### src/rtl/fetch_buffer_pkg.sv
// Shared types and sizing for the fetch-to-decode decoupling queue.
package fetch_buffer_pkg;

  localparam int unsigned N        = 32;
  localparam int unsigned FB_DEPTH = 4;

  typedef struct packed {
    logic [N-1:0] pc;
    logic [N-1:0] instr;
  } fetch_entry_t;

endpackage

### src/rtl/fetch_buffer_if.sv
// Fetch/decode bundle: the fetch and decode stages drive the master side, the queue the slave.
interface fetch_buffer_if
  import fetch_buffer_pkg::*;
#(
  parameter int unsigned Len   = N,
  parameter int unsigned Depth = FB_DEPTH
);

  localparam int unsigned CntW = $clog2(Depth) + 1;

  logic [Len-1:0]  if_pc;
  logic [Len-1:0]  if_instr;
  logic            brTaken;
  logic            freeze;
  logic            id_valid;
  logic [Len-1:0]  id_pc;
  logic [Len-1:0]  id_instr;
  logic            id_ready;
  logic [CntW-1:0] count;

  modport master (
    output if_pc, if_instr, brTaken, id_ready,
    input  freeze, id_valid, id_pc, id_instr, count
  );

  modport slave (
    input  if_pc, if_instr, brTaken, id_ready,
    output freeze, id_valid, id_pc, id_instr, count
  );

endinterface

### src/rtl/fetch_buffer_fifo_ptr_ctrl.sv
// Read/write pointers and occupancy for a power-of-two circular queue with synchronous flush.
module fifo_ptr_ctrl #(
  parameter int unsigned Depth = 4,
  localparam int unsigned PtrW = $clog2(Depth),
  localparam int unsigned CntW = $clog2(Depth) + 1
) (
  input  logic            clk,
  input  logic            rstn,
  input  logic            i_push,
  input  logic            i_pop,
  input  logic            i_flush,
  output logic [PtrW-1:0] o_wr_ptr,
  output logic [PtrW-1:0] o_rd_ptr,
  output logic [CntW-1:0] o_count,
  output logic            o_full,
  output logic            o_empty
);

  logic [PtrW-1:0] r_wr_ptr;
  logic [PtrW-1:0] r_rd_ptr;
  logic [CntW-1:0] r_count;
  logic            w_push;
  logic            w_pop;

  assign o_full  = (r_count == CntW'(Depth));
  assign o_empty = (r_count == '0);

  // Guard against overflow/underflow even if the caller forgets to gate.
  assign w_push = i_push && !o_full;
  assign w_pop  = i_pop && !o_empty;

  always_ff @(posedge clk or negedge rstn) begin
    if (!rstn) begin
      r_wr_ptr <= '0;
      r_rd_ptr <= '0;
      r_count  <= '0;
    end else if (i_flush) begin
      r_wr_ptr <= '0;
      r_rd_ptr <= '0;
      r_count  <= '0;
    end else begin
      if (w_push) r_wr_ptr <= r_wr_ptr + PtrW'(1);
      if (w_pop)  r_rd_ptr <= r_rd_ptr + PtrW'(1);
      if (w_push && !w_pop) begin
        r_count <= r_count + CntW'(1);
      end else if (w_pop && !w_push) begin
        r_count <= r_count - CntW'(1);
      end
    end
  end

  assign o_wr_ptr = r_wr_ptr;
  assign o_rd_ptr = r_rd_ptr;
  assign o_count  = r_count;

endmodule

### src/rtl/fetch_buffer.sv
// Fetch buffer: queues {PC, instr} pairs between fetch and decode, freezes fetch when full,
// and drops all queued wrong-path entries on a taken branch.
module fetch_buffer
  import fetch_buffer_pkg::*;
#(
  parameter int unsigned Depth = FB_DEPTH
) (
  input logic           clk,
  input logic           rstn,
  fetch_buffer_if.slave bus
);

  localparam int unsigned PtrW = $clog2(Depth);
  localparam int unsigned CntW = $clog2(Depth) + 1;

  logic            w_push;
  logic            w_pop;
  logic [PtrW-1:0] w_wr_ptr;
  logic [PtrW-1:0] w_rd_ptr;
  logic [CntW-1:0] w_count;
  logic            w_full;
  logic            w_empty;
  fetch_entry_t    r_mem [Depth];

  // Flush wins over both handshakes; freeze comes only from registered occupancy.
  assign w_push = !w_full && !bus.brTaken;
  assign w_pop  = !w_empty && bus.id_ready && !bus.brTaken;

  fifo_ptr_ctrl #(
    .Depth (Depth)
  ) u_ptr_ctrl (
    .clk      (clk),
    .rstn     (rstn),
    .i_push   (w_push),
    .i_pop    (w_pop),
    .i_flush  (bus.brTaken),
    .o_wr_ptr (w_wr_ptr),
    .o_rd_ptr (w_rd_ptr),
    .o_count  (w_count),
    .o_full   (w_full),
    .o_empty  (w_empty)
  );

  always_ff @(posedge clk or negedge rstn) begin
    if (!rstn) begin
      for (int i = 0; i < int'(Depth); i++) begin
        r_mem[i] <= '0;
      end
    end else if (w_push) begin
      r_mem[w_wr_ptr] <= '{pc: bus.if_pc, instr: bus.if_instr};
    end
  end

  // Empty head reads as PC 0 / NOP rather than stale storage.
  always_comb begin
    bus.id_valid = !w_empty;
    bus.id_pc    = '0;
    bus.id_instr = '0;
    if (!w_empty) begin
      bus.id_pc    = r_mem[w_rd_ptr].pc;
      bus.id_instr = r_mem[w_rd_ptr].instr;
    end
  end

  assign bus.freeze = w_full;
  assign bus.count  = w_count;

endmodule
### src/flat_wrapper.sv
// flat-port wrapper written by rule: the top's interface ports become plain ports
module fetch_buffer_flat import fetch_buffer_pkg::*;
#(
  parameter int unsigned Depth = FB_DEPTH
)
  (clk, rstn, bus_if_pc, bus_if_instr, bus_brTaken, bus_id_ready, bus_freeze, bus_id_valid, bus_id_pc, bus_id_instr, bus_count);
  fetch_buffer_if #(.Depth(Depth)) bus_i ();
  input logic clk;
  input logic rstn;
  input wire logic [$bits(bus_i.if_pc)-1:0] bus_if_pc;
  input wire logic [$bits(bus_i.if_instr)-1:0] bus_if_instr;
  input wire logic [$bits(bus_i.brTaken)-1:0] bus_brTaken;
  input wire logic [$bits(bus_i.id_ready)-1:0] bus_id_ready;
  output wire logic [$bits(bus_i.freeze)-1:0] bus_freeze;
  output wire logic [$bits(bus_i.id_valid)-1:0] bus_id_valid;
  output wire logic [$bits(bus_i.id_pc)-1:0] bus_id_pc;
  output wire logic [$bits(bus_i.id_instr)-1:0] bus_id_instr;
  output wire logic [$bits(bus_i.count)-1:0] bus_count;
  assign bus_i.if_pc = bus_if_pc;
  assign bus_i.if_instr = bus_if_instr;
  assign bus_i.brTaken = bus_brTaken;
  assign bus_i.id_ready = bus_id_ready;
  assign bus_freeze = bus_i.freeze;
  assign bus_id_valid = bus_i.id_valid;
  assign bus_id_pc = bus_i.id_pc;
  assign bus_id_instr = bus_i.id_instr;
  assign bus_count = bus_i.count;
  fetch_buffer #(.Depth(Depth)) u_core (.clk(clk), .rstn(rstn), .bus(bus_i));
endmodule
### config.mk
export PLATFORM = asap7
export DESIGN_NAME = fetch_buffer_flat
export DESIGN_NICKNAME = d
export VERILOG_FILES = /design/src/rtl/fetch_buffer_pkg.sv /design/src/rtl/fetch_buffer_if.sv /design/src/rtl/fetch_buffer_fifo_ptr_ctrl.sv /design/src/rtl/fetch_buffer.sv /design/src/flat_wrapper.sv
export SDC_FILE = /design/constraint.sdc
export NUM_CORES = 1
export LEC_CHECK = 0
export ABC_AREA = 1
export BUFFER_PORTS_ARGS = -buffer_cell BUFx4_ASAP7_75t_R
export CAP_MARGIN = 20
export CORE_ASPECT_RATIO = 0.9
export CORE_MARGIN = 3
export CORE_UTILIZATION = 51
export CORNER = BC
export CTS_CLUSTER_DIAMETER = 10
export DETAILED_ROUTE_END_ITERATION = 6
export PLACE_DENSITY = 0.75
export SKIP_CTS_REPAIR_TIMING = 1
export SLEW_MARGIN = 20
export SYNTH_ARGS = -nofsm -noshare
export SYNTH_HDL_FRONTEND = slang
export SYNTH_SLANG_ARGS = --single-unit
export TNS_END_PERCENT = 100
### constraint.sdc
# times in ps, capacitances in fF
create_clock -name clk -period 190 [get_ports clk]
set_input_delay 38 -clock clk [delete_from_list [all_inputs] [get_ports clk]]
set_output_delay 38 -clock clk [all_outputs]
set_load 3 [all_outputs]
# [After elaboration in Yosys (flattened, before gate mapping)]
# Index checks and enable logic that the tools add are counted.
[word_totals] ff_bits=263 n_memories=0 elab_cells=53 mem_bits_ro=0 in_bits=68 mem_bits_rw=0 out_inout_bits=69 latchBits=0
[op_classes] div_mod_pow=0 shift=0 order_cmp=3 n_mul=0 n_mux=15 n_eq_ne=1 n_addsub=4 bitwise_logic=2 reduce_logical=17
[op_table] operator="$bwmux W256" n=1
[op_table] operator="$mux W64" n=3
[op_table] operator="$bmux W64 S2" n=1
[op_table] operator="$demux W64 S2" n=1
[op_table] operator="$mux W32" n=2
[op_table] operator="$mux W3" n=3
[op_table] operator="$logic_and A1 B1 Y1" n=8
[op_table] operator="$mux W2" n=4
[op_table] operator="$ge A3 B3 Y1 const B" n=2
[op_table] operator="$not A2 Y3" n=2
[op_table] operator="$logic_not A1 Y1" n=5
[op_table] operator="$add A2 B1 Y2 const B" n=2
[op_table] operator="$reduce_bool A2 Y1" n=2
[op_table] operator="$add A3 B1 Y3 const B" n=1
[op_table] operator="$eq A3 B3 Y1 const B" n=1
[op_table] operator="$logic_not A3 Y1" n=1
[op_table] operator="$lt A3 B1 Y1 const B" n=1
[op_table] operator="$reduce_bool A3 Y1" n=1
[op_table] operator="$sub A3 B1 Y3 const B" n=1

# [Depth between registers and ports, before layout]
# Gate-level depths: netlist of the first run.
[logic_depth] depth_word=9 ltp_mapped=9 mapped_depth_nobuf=9

# [Hierarchy]
# A second synthesis of the first run with hierarchy kept.
[hier_totals] cells_unflattened=1884 hier_area_um2=255.981
[by_module_without_submodules] mod="fetch_buffer" seq_area_each_um2=97.044 cells_each=1826 n_inst=1 area_each_um2=248.224
[by_module_without_submodules] mod="fifo_ptr_ctrl" seq_area_each_um2=2.654 cells_each=58 n_inst=1 area_each_um2=7.757

# [Worst setup path after synthesis of the first run]
# OpenSTA, ideal clock, no wires.
[synth_timing] kind="reg-to-output" startpoint="register u_core.u_ptr_ctrl.r_count[2] (netlist: u_core.u_ptr_ctrl.o_count[2])" endpoint="output port bus_id_instr[0]" t_arrival_ps=172.4 n_path_buf=2 path_stages_with_launch=6 setup_slack_ps=-20.4 required_time_ps=152.0 cell_sequence="DFFASRHQNx1 INVx2 NOR2x1 BUFx2 BUFx2 AOI21x1"
[synth_between] elab_chain_len=2
[synth_lines] element="start: declaration" line="fetch_buffer_fifo_ptr_ctrl.sv:21" text="logic [CntW-1:0] r_count;"
[synth_lines] element="start signal: assignment" line="fetch_buffer_fifo_ptr_ctrl.sv:45" text="r_count <= r_count + CntW'(1);"
[synth_lines] element="start signal: assignment" line="fetch_buffer_fifo_ptr_ctrl.sv:47" text="r_count <= r_count - CntW'(1);"
[synth_lines] element="$logic_not A3 Y1" line="fetch_buffer_fifo_ptr_ctrl.sv:26" text="assign o_empty = (r_count == '0);"
[synth_lines] element="$mux W32" line="fetch_buffer.sv:59" text="if (!w_empty) begin"
[synth_lines] element="end: declaration" line="flat_wrapper.sv:17" text="output wire logic [$bits(bus_i.id_instr)-1:0] bus_id_instr;"
# Every way passes these cells.

# [Final worst setup path of the first run]
[layout_timing] startpoint="register u_core.u_ptr_ctrl.r_rd_ptr[0] (netlist: u_core.u_ptr_ctrl.o_rd_ptr[0])" endpoint="output port bus_id_pc[31]"
[layout_between] elab_chain_len=5
[layout_lines] element="start: declaration" line="fetch_buffer_fifo_ptr_ctrl.sv:20" text="logic [PtrW-1:0] r_rd_ptr;"
[layout_lines] element="start signal: assignment" line="fetch_buffer_fifo_ptr_ctrl.sv:43" text="if (w_pop) r_rd_ptr <= r_rd_ptr + PtrW'(1);"
[layout_lines] element="$not A2 Y3 (not written as such)" line="fetch_buffer.sv:60" text="bus.id_pc = r_mem[w_rd_ptr].pc;"
[layout_lines] element="$bmux W64 S2" line="fetch_buffer.sv:60"
[layout_lines] element="$mux W64 (not written as such) (2 in a row)" line="fetch_buffer.sv:60"
[layout_lines] element="$mux W32" line="fetch_buffer.sv:59"
[layout_lines] element="end: declaration" line="flat_wrapper.sv:16" text="output wire logic [$bits(bus_i.id_pc)-1:0] bus_id_pc;"
# Every way passes these cells. The select of a mux whose other input is x is not followed.

==> impl_metrics.yaml, run 1 <==
global_route:
  first_pass_grt_wire_length_um: 6700
  grt.busiest_layer: "M2"
  groute.layer.m2.usage: 0.1843
  global_route.usage.m3: 0.1556
  grt_start_max_net_pins: 36
  grt_overflow: 0
  grt_pass1_vias: 12310
  grtUsageTotal: 0.07886
  globalRoutem4Util: 0.02713
timing:
  timing.slew.headroom: 0.7230
  setup-violations-final: 328
  maxSlewViolCount: 0
  period_needed_ps: 283.8
  finClkSkew_ps: 4.889
  achievable-frequency_mhz: 3523
  setup_slack_ps: -93.84
  max_slew.worst_pin.slew_ps: 88.65
  finalCritPeriodShare: 1.494
  setup_repair_after_global_routing_missed_its_margin: "true"
  timing_hold_violations_final: 0
synthesis:
  synth-xor-area-share: 0
  synth_compound_area_frac: 0.2861
  simple_gate_portion_of_the_synthesized_area: 0.1296
  synthesis.area_per_instance_um2: 0.1520
  yosys.cell_types.count: 27
  synth-warning-count: 1
  synthesized_instance_count: 1254
  largest_family_of_logic_cells_by_synthesized_area: "compound AO/OA/AOI/OAI gates"
  synth-adder-area-share: 0.001071
  post_synth_instance_area_um2: 190.6
  ys_seq_elements: 263
  synth_seq_area_share: 0.5229
setup_path:
  worstPathMaxFanout: 12
  arrival_ps: 246
  cp-start-kind: "register"
  cp.required_ps: 152
  critPathCaptureType: "output pin"
  crit_type: "register to output pin"
run:
  timing.max_cap.violations: 0
cells_and_area:
  fin_cells: 2029
  final_layout_size_suffix_gt1_frac: 0.2887
  syn_to_final_growth_pct: 31.88
  nets_finish: 1940
  ff_latch_area_um2: 99.70
  antennaDiodeCount: 0
  final_core_utilization: 0.6845
  fill_cells: 1703
  multi_input_area_um2: 81.50
clock_tree:
  cts_buffers: 30
  worstSkewPairLatency_ps: 76
  num_clock_sinks: 263
  cts_tree: "done"
  cts_clk_pin_slew_worst_paths_ps: 13
  max-clock-path-buffers: 3
  root_driver: "BUFx4_ASAP7_75t_R"
  htree_levels: 1
placement:
  place_congestion: 0.5660
  pre_cts_ws_ps: -17.41
  placedCellCount: 1806
  count_of_buffers_from_port_buffering: 136
  dp.final_hpwl_um: 3143
power_and_ir_drop:
  pwr_density_cell_nw_per_um2: 52960
  worst_ir_drop_vdd_mv: 15.92
  cellLeakagePower_uw: 0.1269
drt:
  detail_route.drc_violations: 0
  wl_um: 4667
  vias_per_cell: 7.027
  wl_per_cell_um: 2.300
  drt_first_pass_iters: 4
  drt_first_iter_violations: 309
  drt.antenna.violating_nets: 0
  detailroute.via_count: 14260
status:
  status: "finished with violations"
  violations_in_the_final_reports: "negative setup slack"
die:
  fp.dieH_um: 24.34
  fp.dieArea_um2: 642.1
  floorplan.core_area_um2: 367.3
  placementRows: 67
  x_dimension_of_the_die_um: 26.38
  num_io_pins: 137
  initial_core_util: 0.5191
min_path:
  min-delay-path-class: "input port to register"
-- placed cells by master, fill, tap and decap left out, types with 25 or more instances in the layout --
cell type | netlist | layout
AO21x1_ASAP7_75t_R | 491 | 491
DFFASRHQNx1_ASAP7_75t_R | 263 | 263
TIEHIx1_ASAP7_75t_R | 1 | 263
NOR2x1_ASAP7_75t_R | 262 | 241
BUFx2_ASAP7_75t_R | 63 | 142
BUFx4_ASAP7_75t_R | 0 | 119
AOI21x1_ASAP7_75t_R | 67 | 67
BUFx3_ASAP7_75t_R | 22 | 67
BUFx6f_ASAP7_75t_R | 7 | 62
BUFx8_ASAP7_75t_R | 0 | 41
AO21x2_ASAP7_75t_R | 25 | 25
-- registers in the layout, summed over array words and instances (netlist names) --
signal / count
u_core.u_ptr_ctrl.o_count: 3
u_core.u_ptr_ctrl.o_rd_ptr: 2
u_core.r_mem: 256
u_core.u_ptr_ctrl.o_wr_ptr: 2
-- stage by stage --
step	setup TNS (ps)	power [uW]	hold slack (ps)	cell area, um^2
after floorplan	-1918	9322	21.10	204.9
after global placement	-1297	10870	46.49	225.2
after detailed placement	-1473	10930	46.13	225.2
after CTS	-7845	12850	-36.51	234.0
after global routing	-11285	13760	0.1474	251.4
final	-9308	13320	5.945	251.4
-- synthesized netlist by cell type --
cell / count / area (um^2)
BUFx12f_ASAP7_75t_R: 12 / 3.149
OAI21x1_ASAP7_75t_R: 7 / 0.8165
AND2x2_ASAP7_75t_R: 1 / 0.08748
NOR2x2_ASAP7_75t_R: 1 / 0.1458
BUFx6f_ASAP7_75t_R: 7 / 1.021
OR3x1_ASAP7_75t_R: 1 / 0.08748
AO31x2_ASAP7_75t_R: 1 / 0.2333
NAND2x2_ASAP7_75t_R: 1 / 0.1458
AND2x4_ASAP7_75t_R: 2 / 0.2916
TIEHIx1_ASAP7_75t_R: 1 / 0.04374
DFFASRHQNx1_ASAP7_75t_R: 263 / 99.70
OR2x2_ASAP7_75t_R: 1 / 0.08748
AND4x1_ASAP7_75t_R: 1 / 0.1021
BUFx3_ASAP7_75t_R: 22 / 1.925
AOI21x1_ASAP7_75t_R: 67 / 7.815
AO21x2_ASAP7_75t_R: 25 / 2.552
AND3x1_ASAP7_75t_R: 1 / 0.08748
NOR3x1_ASAP7_75t_R: 2 / 0.3208
AOI211x1_ASAP7_75t_R: 1 / 0.1750
NAND2x1_ASAP7_75t_R: 5 / 0.4374
BUFx4f_ASAP7_75t_R: 1 / 0.1166
NOR2x1_ASAP7_75t_R: 262 / 22.92
INVx2_ASAP7_75t_R: 2 / 0.1166
FAx1_ASAP7_75t_R: 1 / 0.2041
AO21x1_ASAP7_75t_R: 491 / 42.95
BUFx2_ASAP7_75t_R: 63 / 4.593
INVx1_ASAP7_75t_R: 12 / 0.5249
-- worst max-delay path: stages (launching register included) --
cell and delay [ps]:
DFFASRHQNx1_ASAP7_75t_R 43, BUFx6f_ASAP7_75t_R 19, BUFx6f_ASAP7_75t_R 17, BUFx12f_ASAP7_75t_R 14, AO21x1_ASAP7_75t_R 19, AO21x1_ASAP7_75t_R 17
AOI21x1_ASAP7_75t_R 9, BUFx4_ASAP7_75t_R 21
-- layout make-up --
class,instances,area share
flip-flops and latches,263,0.3965
repair inverters,1,0.0002320
tie cells,263,0.04575
repair buffers,424,0.1794
clock buffers,55,0.03485
clock inverters,1,0.0002899
multi-input cells,874,0.3242
inverters,14,0.003247
well taps,134,0.01554
-- layer usage --
metal,part of all wire,vias to the layer above,wire [um]
M7,0,-,0
M6,0,0,0
M5,0.037,0,171
M4,0.13,131,627
M3,0.48,1038,2243
M2,0.35,7855,1625
M1,-,5234,-
-- worst paths after layout --
kind	slack (ps)	startpoint	end	cells past startpoint
min in group asynchronous	9	rstn	u_core.r_mem[128]$_DFFE_PN0P_	4
max in group asynchronous	143	rstn	u_core.r_mem[47]$_DFFE_PN0P_	4
worst max register to register	-24	u_core.u_ptr_ctrl.o_count[2]$_DFFE_PN0P_	u_core.r_mem[115]$_DFFE_PN0P_	8
worst min-delay path	6	bus_if_instr[13]	u_core.r_mem[13]$_DFFE_PN0P_	4
worst max-delay path	-94	u_core.u_ptr_ctrl.o_rd_ptr[0]$_DFFE_PN0P_	bus_id_pc[31]	7
worst min register to register	52	u_core.r_mem[54]$_DFFE_PN0P_	u_core.r_mem[54]$_DFFE_PN0P_	2
-- cell families (layout without fill, tap and decap cells) --
kind of cell	Yosys count	count (layout)
AOI/OAI and AO/OA	592	592
adders and majority gates	1	1
buffers and inverters	119	495
DFF	263	263
other	1	263
and+or+nand+nor	278	281
-- power breakdown --
part           switching (uW)  internal (uW)
combinational            3190           3750
sequential                826           3640
clock                     748           1170
Note: power is estimated with default switching activity, not from simulation.
==> inputs of run 2 (changes only) <==
--- a/config.mk
+++ b/config.mk
@@ -8,13 +8,15 @@
 export ABC_AREA = 1
 export BUFFER_PORTS_ARGS = -buffer_cell BUFx4_ASAP7_75t_R
 export CAP_MARGIN = 20
+export CELL_PAD_IN_SITES_DETAIL_PLACEMENT = 0
+export CELL_PAD_IN_SITES_GLOBAL_PLACEMENT = 1
 export CORE_ASPECT_RATIO = 0.9
 export CORE_MARGIN = 3
-export CORE_UTILIZATION = 51
+export CORE_UTILIZATION = 44
 export CORNER = BC
 export CTS_CLUSTER_DIAMETER = 10
 export DETAILED_ROUTE_END_ITERATION = 6
-export PLACE_DENSITY = 0.75
+export PLACE_DENSITY = 0.78
 export SKIP_CTS_REPAIR_TIMING = 1
 export SLEW_MARGIN = 20
 export SYNTH_ARGS = -nofsm -noshare
==> impl_metrics.yaml, run 2 (synthesis results as in run 1) <==
die:
  num_io_pins: 137
  x_dimension_of_the_die_um: 27.94
  fp.dieH_um: 25.75
  placementRows: 72
  fp.dieArea_um2: 719.4
  initial_core_util: 0.4484
  floorplan.core_area_um2: 425.2
cells_and_area:
  final_cell_area_um2: 237.8
  syn_to_final_growth_pct: 24.72
  largest_register_ffs: 256
  layout_commonest_cell: "AO21x1_ASAP7_75t_R"
  most-common-layout-cells: "AO21x1_ASAP7_75t_R, DFFASRHQNx1_ASAP7_75t_R, TIEHIx1_ASAP7_75t_R"
  final_layout_size_suffix_gt1_frac: 0.2336
  fin_cells: 1908
  final_core_utilization: 0.5593
  max_flop_register: "u_core.r_mem"
  antennaDiodeCount: 0
  fill_cells: 2212
  nets_finish: 1823
timing:
  setup_slack_ps: -83.52
  timing.setup.tns_ps: -12773
  max_slew.worst_pin.slew_ps: 138.2
  timing_hold_violations_final: 0
  finalCritPeriodShare: 1.440
  timing.slew.headroom: 0.5681
  finClkSkew_ps: 7.616
  maxSlewViolCount: 0
  setup-violations-final: 331
  setup_repair_after_global_routing_missed_its_margin: "true"
  period_needed_ps: 273.5
  achievable-frequency_mhz: 3656
drt:
  m4WireLength_um: 454
  detailroute.via_count: 13470
  drt.antenna.violating_nets: 0
  wl_um: 4444
  drt_first_iter_violations: 290
  detail_route.drc_violations: 0
  detailroute.wirelength.m3_um: 2086
  vias_per_cell: 7.059
  detail_route.wirelength.m2_um: 1750
  wl_per_cell_um: 2.329
  drt_first_pass_iters: 4
run:
  timing.max_cap.violations: 0
placement:
  placedCellCount: 1805
  dp.final_hpwl_um: 3180
  placement.cell_area_um2: 224.4
  count_of_buffers_from_port_buffering: 136
  place_congestion: 0.5640
setup_path:
  cp.required_ps: 152
  worstPathMaxFanout: 25
  ff2ff_setup_slack_ps: -42
  crit_type: "register to output pin"
  arrival_ps: 236
  critPathCaptureType: "output pin"
  cp-start-kind: "register"
  crit_chain: "BUFx3 -> BUFx12f -> AO21x1 -> AO21x1 -> AOI21x1 -> BUFx4"
  crit_top_cell: "AO21x1_ASAP7_75t_R"
  max_stage_delay_ps: 51
  critical-path-slowest-cell: "DFFASRHQNx1_ASAP7_75t_R"
power_and_ir_drop:
  worst_ir_drop_vdd_mv: 20.36
  pwr_density_cell_nw_per_um2: 53270
  cellLeakagePower_uw: 0.1136
clock_tree:
  cts_tree: "done"
  worstSkewPairLatency_ps: 66
  num_clock_sinks: 263
  max-clock-path-buffers: 3
  cts_clk_pin_slew_worst_paths_ps: 16
  cts_buffers: 16
  root_driver: "BUFx8_ASAP7_75t_R"
  htree_levels: 1
global_route:
  grtUsageTotal: 0.07100
  first_pass_grt_wire_length_um: 6766
  grt_overflow: 0
  grt_start_max_net_pins: 50
  grt_pass1_vias: 11810
status:
  status: "finished with violations"
  violations_in_the_final_reports: "negative setup slack"
min_path:
  min-delay-path-class: "input port to register"
==> run 2: cell count changes in the layout (fill, tap and decap cells not counted), moves of 2 or more <==
cell | before | now
BUFx4_ASAP7_75t_R | 119 | 132
BUFx12f_ASAP7_75t_R | 23 | 4
BUFx2_ASAP7_75t_R | 142 | 70
BUFx16f_ASAP7_75t_R | 0 | 14
AND2x4_ASAP7_75t_R | 3 | 1
BUFx8_ASAP7_75t_R | 41 | 5
INVx1_ASAP7_75t_R | 7 | 9
BUFx3_ASAP7_75t_R | 67 | 52
BUFx4f_ASAP7_75t_R | 21 | 3
==> run 2: area by class of cell <==
type                       count  area, um^2  area share
sequential                   263       99.70      0.4193
multi-input combinational    871       80.92      0.3403
timing repair buffer         325       33.83      0.1423
tie                          263       11.50     0.04838
clock buffer                  22       6.065     0.02551
tap                          144       4.199     0.01766
clock inverter                 6      0.8602    0.003618
inverter                      14      0.7144    0.003004
==> run 2: worst paths after layout <==
check	to	start	depth (start not counted)
worst max-delay path	bus_id_instr[24]	u_core.u_ptr_ctrl.o_rd_ptr[0]$_DFFE_PN0P_	6
worst min-delay path	u_core.r_mem[75]$_DFFE_PN0P_	bus_if_instr[11]	3
worst max register to register	u_core.r_mem[138]$_DFFE_PN0P_	u_core.u_ptr_ctrl.o_count[1]$_DFFE_PN0P_	10
worst min register to register	u_core.r_mem[186]$_DFFE_PN0P_	u_core.r_mem[186]$_DFFE_PN0P_	2
max in group asynchronous	u_core.r_mem[96]$_DFFE_PN0P_	rstn	4
min in group asynchronous	u_core.r_mem[172]$_DFFE_PN0P_	rstn	3
==> run 2: critical path, delay by kind of cell (launching register included) <==
kind                   cells  cell delay, ps
buffers and inverters      3              64
flip-flops                 1              51
AO/OA/AOI/OAI              3              47
==> run 2: power by group <==
part	total (uW)	internal (uW)	switching (uW)	leakage [uW]
Sequential	4450	3630	821	0.0305
Combinational	6510	3490	3030	0.0765
Clock	1700	922	779	0.00655
==> run 2: routing by layer <==
layer | up-vias | track usage
M5 | 2 | 0.01731
M6 | 0 | 0
M7 | - | 0
M4 | 117 | 0.02039
M3 | 762 | 0.1342
M2 | 7604 | 0.1749
M1 | 4984 | -
==> run 2: stage by stage <==
| stage | hold WS, ps | worst slack, ps | total power, uW |
|---|---|---|---|
| global placement | 50.25 | -11.00 | 10870 |
| global route | 0.1552 | -93.62 | 13130 |
| detailed placement | 51.07 | -12.39 | 10910 |
| floorplan | 21.10 | -9.726 | 9322 |
| CTS | -19.22 | -83.02 | 12620 |
| finish | 2.181 | -83.52 | 12670 |
==> inputs of run 3 (changes only) <==
--- a/config.mk
+++ b/config.mk
@@ -11,7 +11,7 @@
 export CELL_PAD_IN_SITES_DETAIL_PLACEMENT = 0
 export CELL_PAD_IN_SITES_GLOBAL_PLACEMENT = 1
 export CORE_ASPECT_RATIO = 0.9
-export CORE_MARGIN = 3
+export CORE_MARGIN = 1.5
 export CORE_UTILIZATION = 44
 export CORNER = BC
 export CTS_CLUSTER_DIAMETER = 10
==> constraint.sdc (replaced) <==
# times in ps, capacitances in fF
create_clock -name clk -period 190 [get_ports clk]
set_input_delay 38 -clock clk [delete_from_list [all_inputs] [get_ports clk]]
set_output_delay 38 -clock clk [all_outputs]
set_load 5 [all_outputs]
==> impl_metrics.yaml, run 3 (synthesis results as in run 1) <==
cells_and_area:
  final_core_utilization: 0.6413
  layout_commonest_cell: "AO21x1_ASAP7_75t_R"
  most-common-layout-cells: "AO21x1_ASAP7_75t_R, DFFASRHQNx1_ASAP7_75t_R, TIEHIx1_ASAP7_75t_R"
  syn_to_final_growth_pct: 43.37
  antennaDiodeCount: 0
  final_layout_size_suffix_gt1_frac: 0.3807
  nets_finish: 1937
  largest_register_ffs: 256
  max_flop_register: "u_core.r_mem"
timing:
  finalCritPeriodShare: 1.487
  period_needed_ps: 282.5
  setup-violations-final: 329
  achievable-frequency_mhz: 3540
  timing.slew.headroom: 0.7371
  timing.setup.tns_ps: -12951
  finClkSkew_ps: 6.045
  timing_hold_violations_final: 0
  setup_slack_ps: -92.52
  setup_repair_after_global_routing_missed_its_margin: "true"
  max_slew.worst_pin.slew_ps: 84.14
  maxSlewViolCount: 0
drt:
  wl_um: 5152
  detailroute.via_count: 14800
  drt_first_iter_violations: 327
  drt.antenna.violating_nets: 0
  detail_route.drc_violations: 0
  drt_first_pass_iters: 4
  wl_per_cell_um: 2.548
  vias_per_cell: 7.319
placement:
  pre_cts_ws_ps: -24.67
  place_congestion: 0.5446
  dp.final_hpwl_um: 2997
  count_of_buffers_from_port_buffering: 136
clock_tree:
  worstSkewPairLatency_ps: 65
  cts_buffers: 16
  cts_tree: "done"
  htree_levels: 1
  root_driver: "BUFx8_ASAP7_75t_R"
  num_clock_sinks: 263
  cts_clk_pin_slew_worst_paths_ps: 15
  max-clock-path-buffers: 3
power_and_ir_drop:
  cellLeakagePower_uw: 0.1552
  worst_ir_drop_vdd_mv: 20.97
  pwr_density_cell_nw_per_um2: 55590
status:
  status: "finished with violations"
  violations_in_the_final_reports: "negative setup slack"
setup_path:
  crit_type: "register to output pin"
  worstPathMaxFanout: 21
  cp-start-kind: "register"
  rr_worst_depth: 9
  arrival_ps: 245
  critical_path.startpoint: "u_core.u_ptr_ctrl.o_rd_ptr[0]$_DFFE_PN0P_"
  cp-endpoint: "bus_id_instr[14]"
  cp.required_ps: 152
  critPathCaptureType: "output pin"
  rr_endpoint: "u_core.r_mem[167]$_DFFE_PN0P_"
  ff2ff_setup_slack_ps: -38
  critical_path.reg2reg.startpoint: "u_core.u_ptr_ctrl.o_count[1]$_DFFE_PN0P_"
die:
  initial_core_util: 0.4473
  floorplan.core_area_um2: 426.2
  fp.dieArea_um2: 567.3
  x_dimension_of_the_die_um: 24.94
  placementRows: 72
  fp.dieH_um: 22.75
  num_io_pins: 137
global_route:
  grtUsageTotal: 0.09096
  first_pass_grt_wire_length_um: 6751
  grt_start_max_net_pins: 39
  grt_overflow: 0
  grt_pass1_vias: 12410
run:
  timing.max_cap.violations: 0
min_path:
  min-delay-path-class: "input port to register"
-- run 3: changes by cell type in the layout (fill, tap and decap cells not counted), moves of 4 or more --
| cell | previous run | this run |
|---|---|---|
| BUFx4_ASAP7_75t_R | 132 | 77 |
| BUFx6f_ASAP7_75t_R | 63 | 128 |
| BUFx3_ASAP7_75t_R | 52 | 65 |
| BUFx4f_ASAP7_75t_R | 3 | 23 |
| BUFx12f_ASAP7_75t_R | 4 | 65 |
| NOR2x2_ASAP7_75t_R | 21 | 207 |
| NOR2x1_ASAP7_75t_R | 242 | 56 |
| AND2x4_ASAP7_75t_R | 1 | 5 |
| BUFx2_ASAP7_75t_R | 70 | 74 |
-- run 3: per-stage QoR --
stage	cells	power, uW	instance area (um^2)	hold slack [ps]
floorplan	1516	9917	208.9	21.10
global placement	1817	11420	228.4	50.66
detailed placement	1817	11460	228.4	49.27
CTS	1845	13150	235.2	-19.35
global route	2022	15620	273.3	-0.2029
finish	2022	15190	273.3	2.247
-- run 3: worst min-delay path by stage --
| stage | start | to | cells past startpoint |
|---|---|---|---|
| 2_1_floorplan | rstn | u_core.r_mem[0]$_DFFE_PN0P_ | 0 |
| 3_3_place_gp | rstn | u_core.r_mem[35]$_DFFE_PN0P_ | 1 |
| 3_5_place_dp | rstn | u_core.u_ptr_ctrl.o_rd_ptr[0]$_DFFE_PN0P_ | 1 |
| 4_1_cts | rstn | u_core.r_mem[35]$_DFFE_PN0P_ | 1 |
| 5_1_grt | bus_if_instr[22] | u_core.r_mem[22]$_DFFE_PN0P_ | 3 |
| 6_report | bus_if_instr[22] | u_core.r_mem[22]$_DFFE_PN0P_ | 3 |
-- run 3: per-layer routing --
metal  vias to the layer above  track usage  routed length (um)
M7                           -            0                   0
M5                           0      0.01474                 118
M4                         111      0.01917                 549
M1                        5217            -                   -
M3                        1055       0.1836                2544
M2                        8417       0.2273                1940
M6                           0            0                   0
-- run 3: where the power goes --
| group | internal [uW] | switching [uW] |
|---|---|---|
| Clock | 929 | 771 |
| Combinational | 4830 | 3920 |
| Sequential | 3630 | 1110 |
| Total | 9400 | 5800 |
-- run 3: cell type report --
type / count / area, um^2
clock buffers: 24 / 6.255
clock inverters: 4 / 0.5978
fillers: 2140 / 152.9
inverters: 14 / 0.8894
multi-input cells: 877 / 92.70
flip-flops and latches: 263 / 99.70
well taps: 144 / 4.199
tie cells: 263 / 11.50
repair buffers: 432 / 57.39
repair inverters: 1 / 0.1021
-- run 3: critical path: stages, from the launching register on --
cell                     delay, ps
DFFASRHQNx1_ASAP7_75t_R         50
BUFx6f_ASAP7_75t_R              21
INVx5_ASAP7_75t_R               11
BUFx12f_ASAP7_75t_R             16
AO21x1_ASAP7_75t_R              22
AO21x1_ASAP7_75t_R              18
AOI21x1_ASAP7_75t_R             12
BUFx6f_ASAP7_75t_R              16
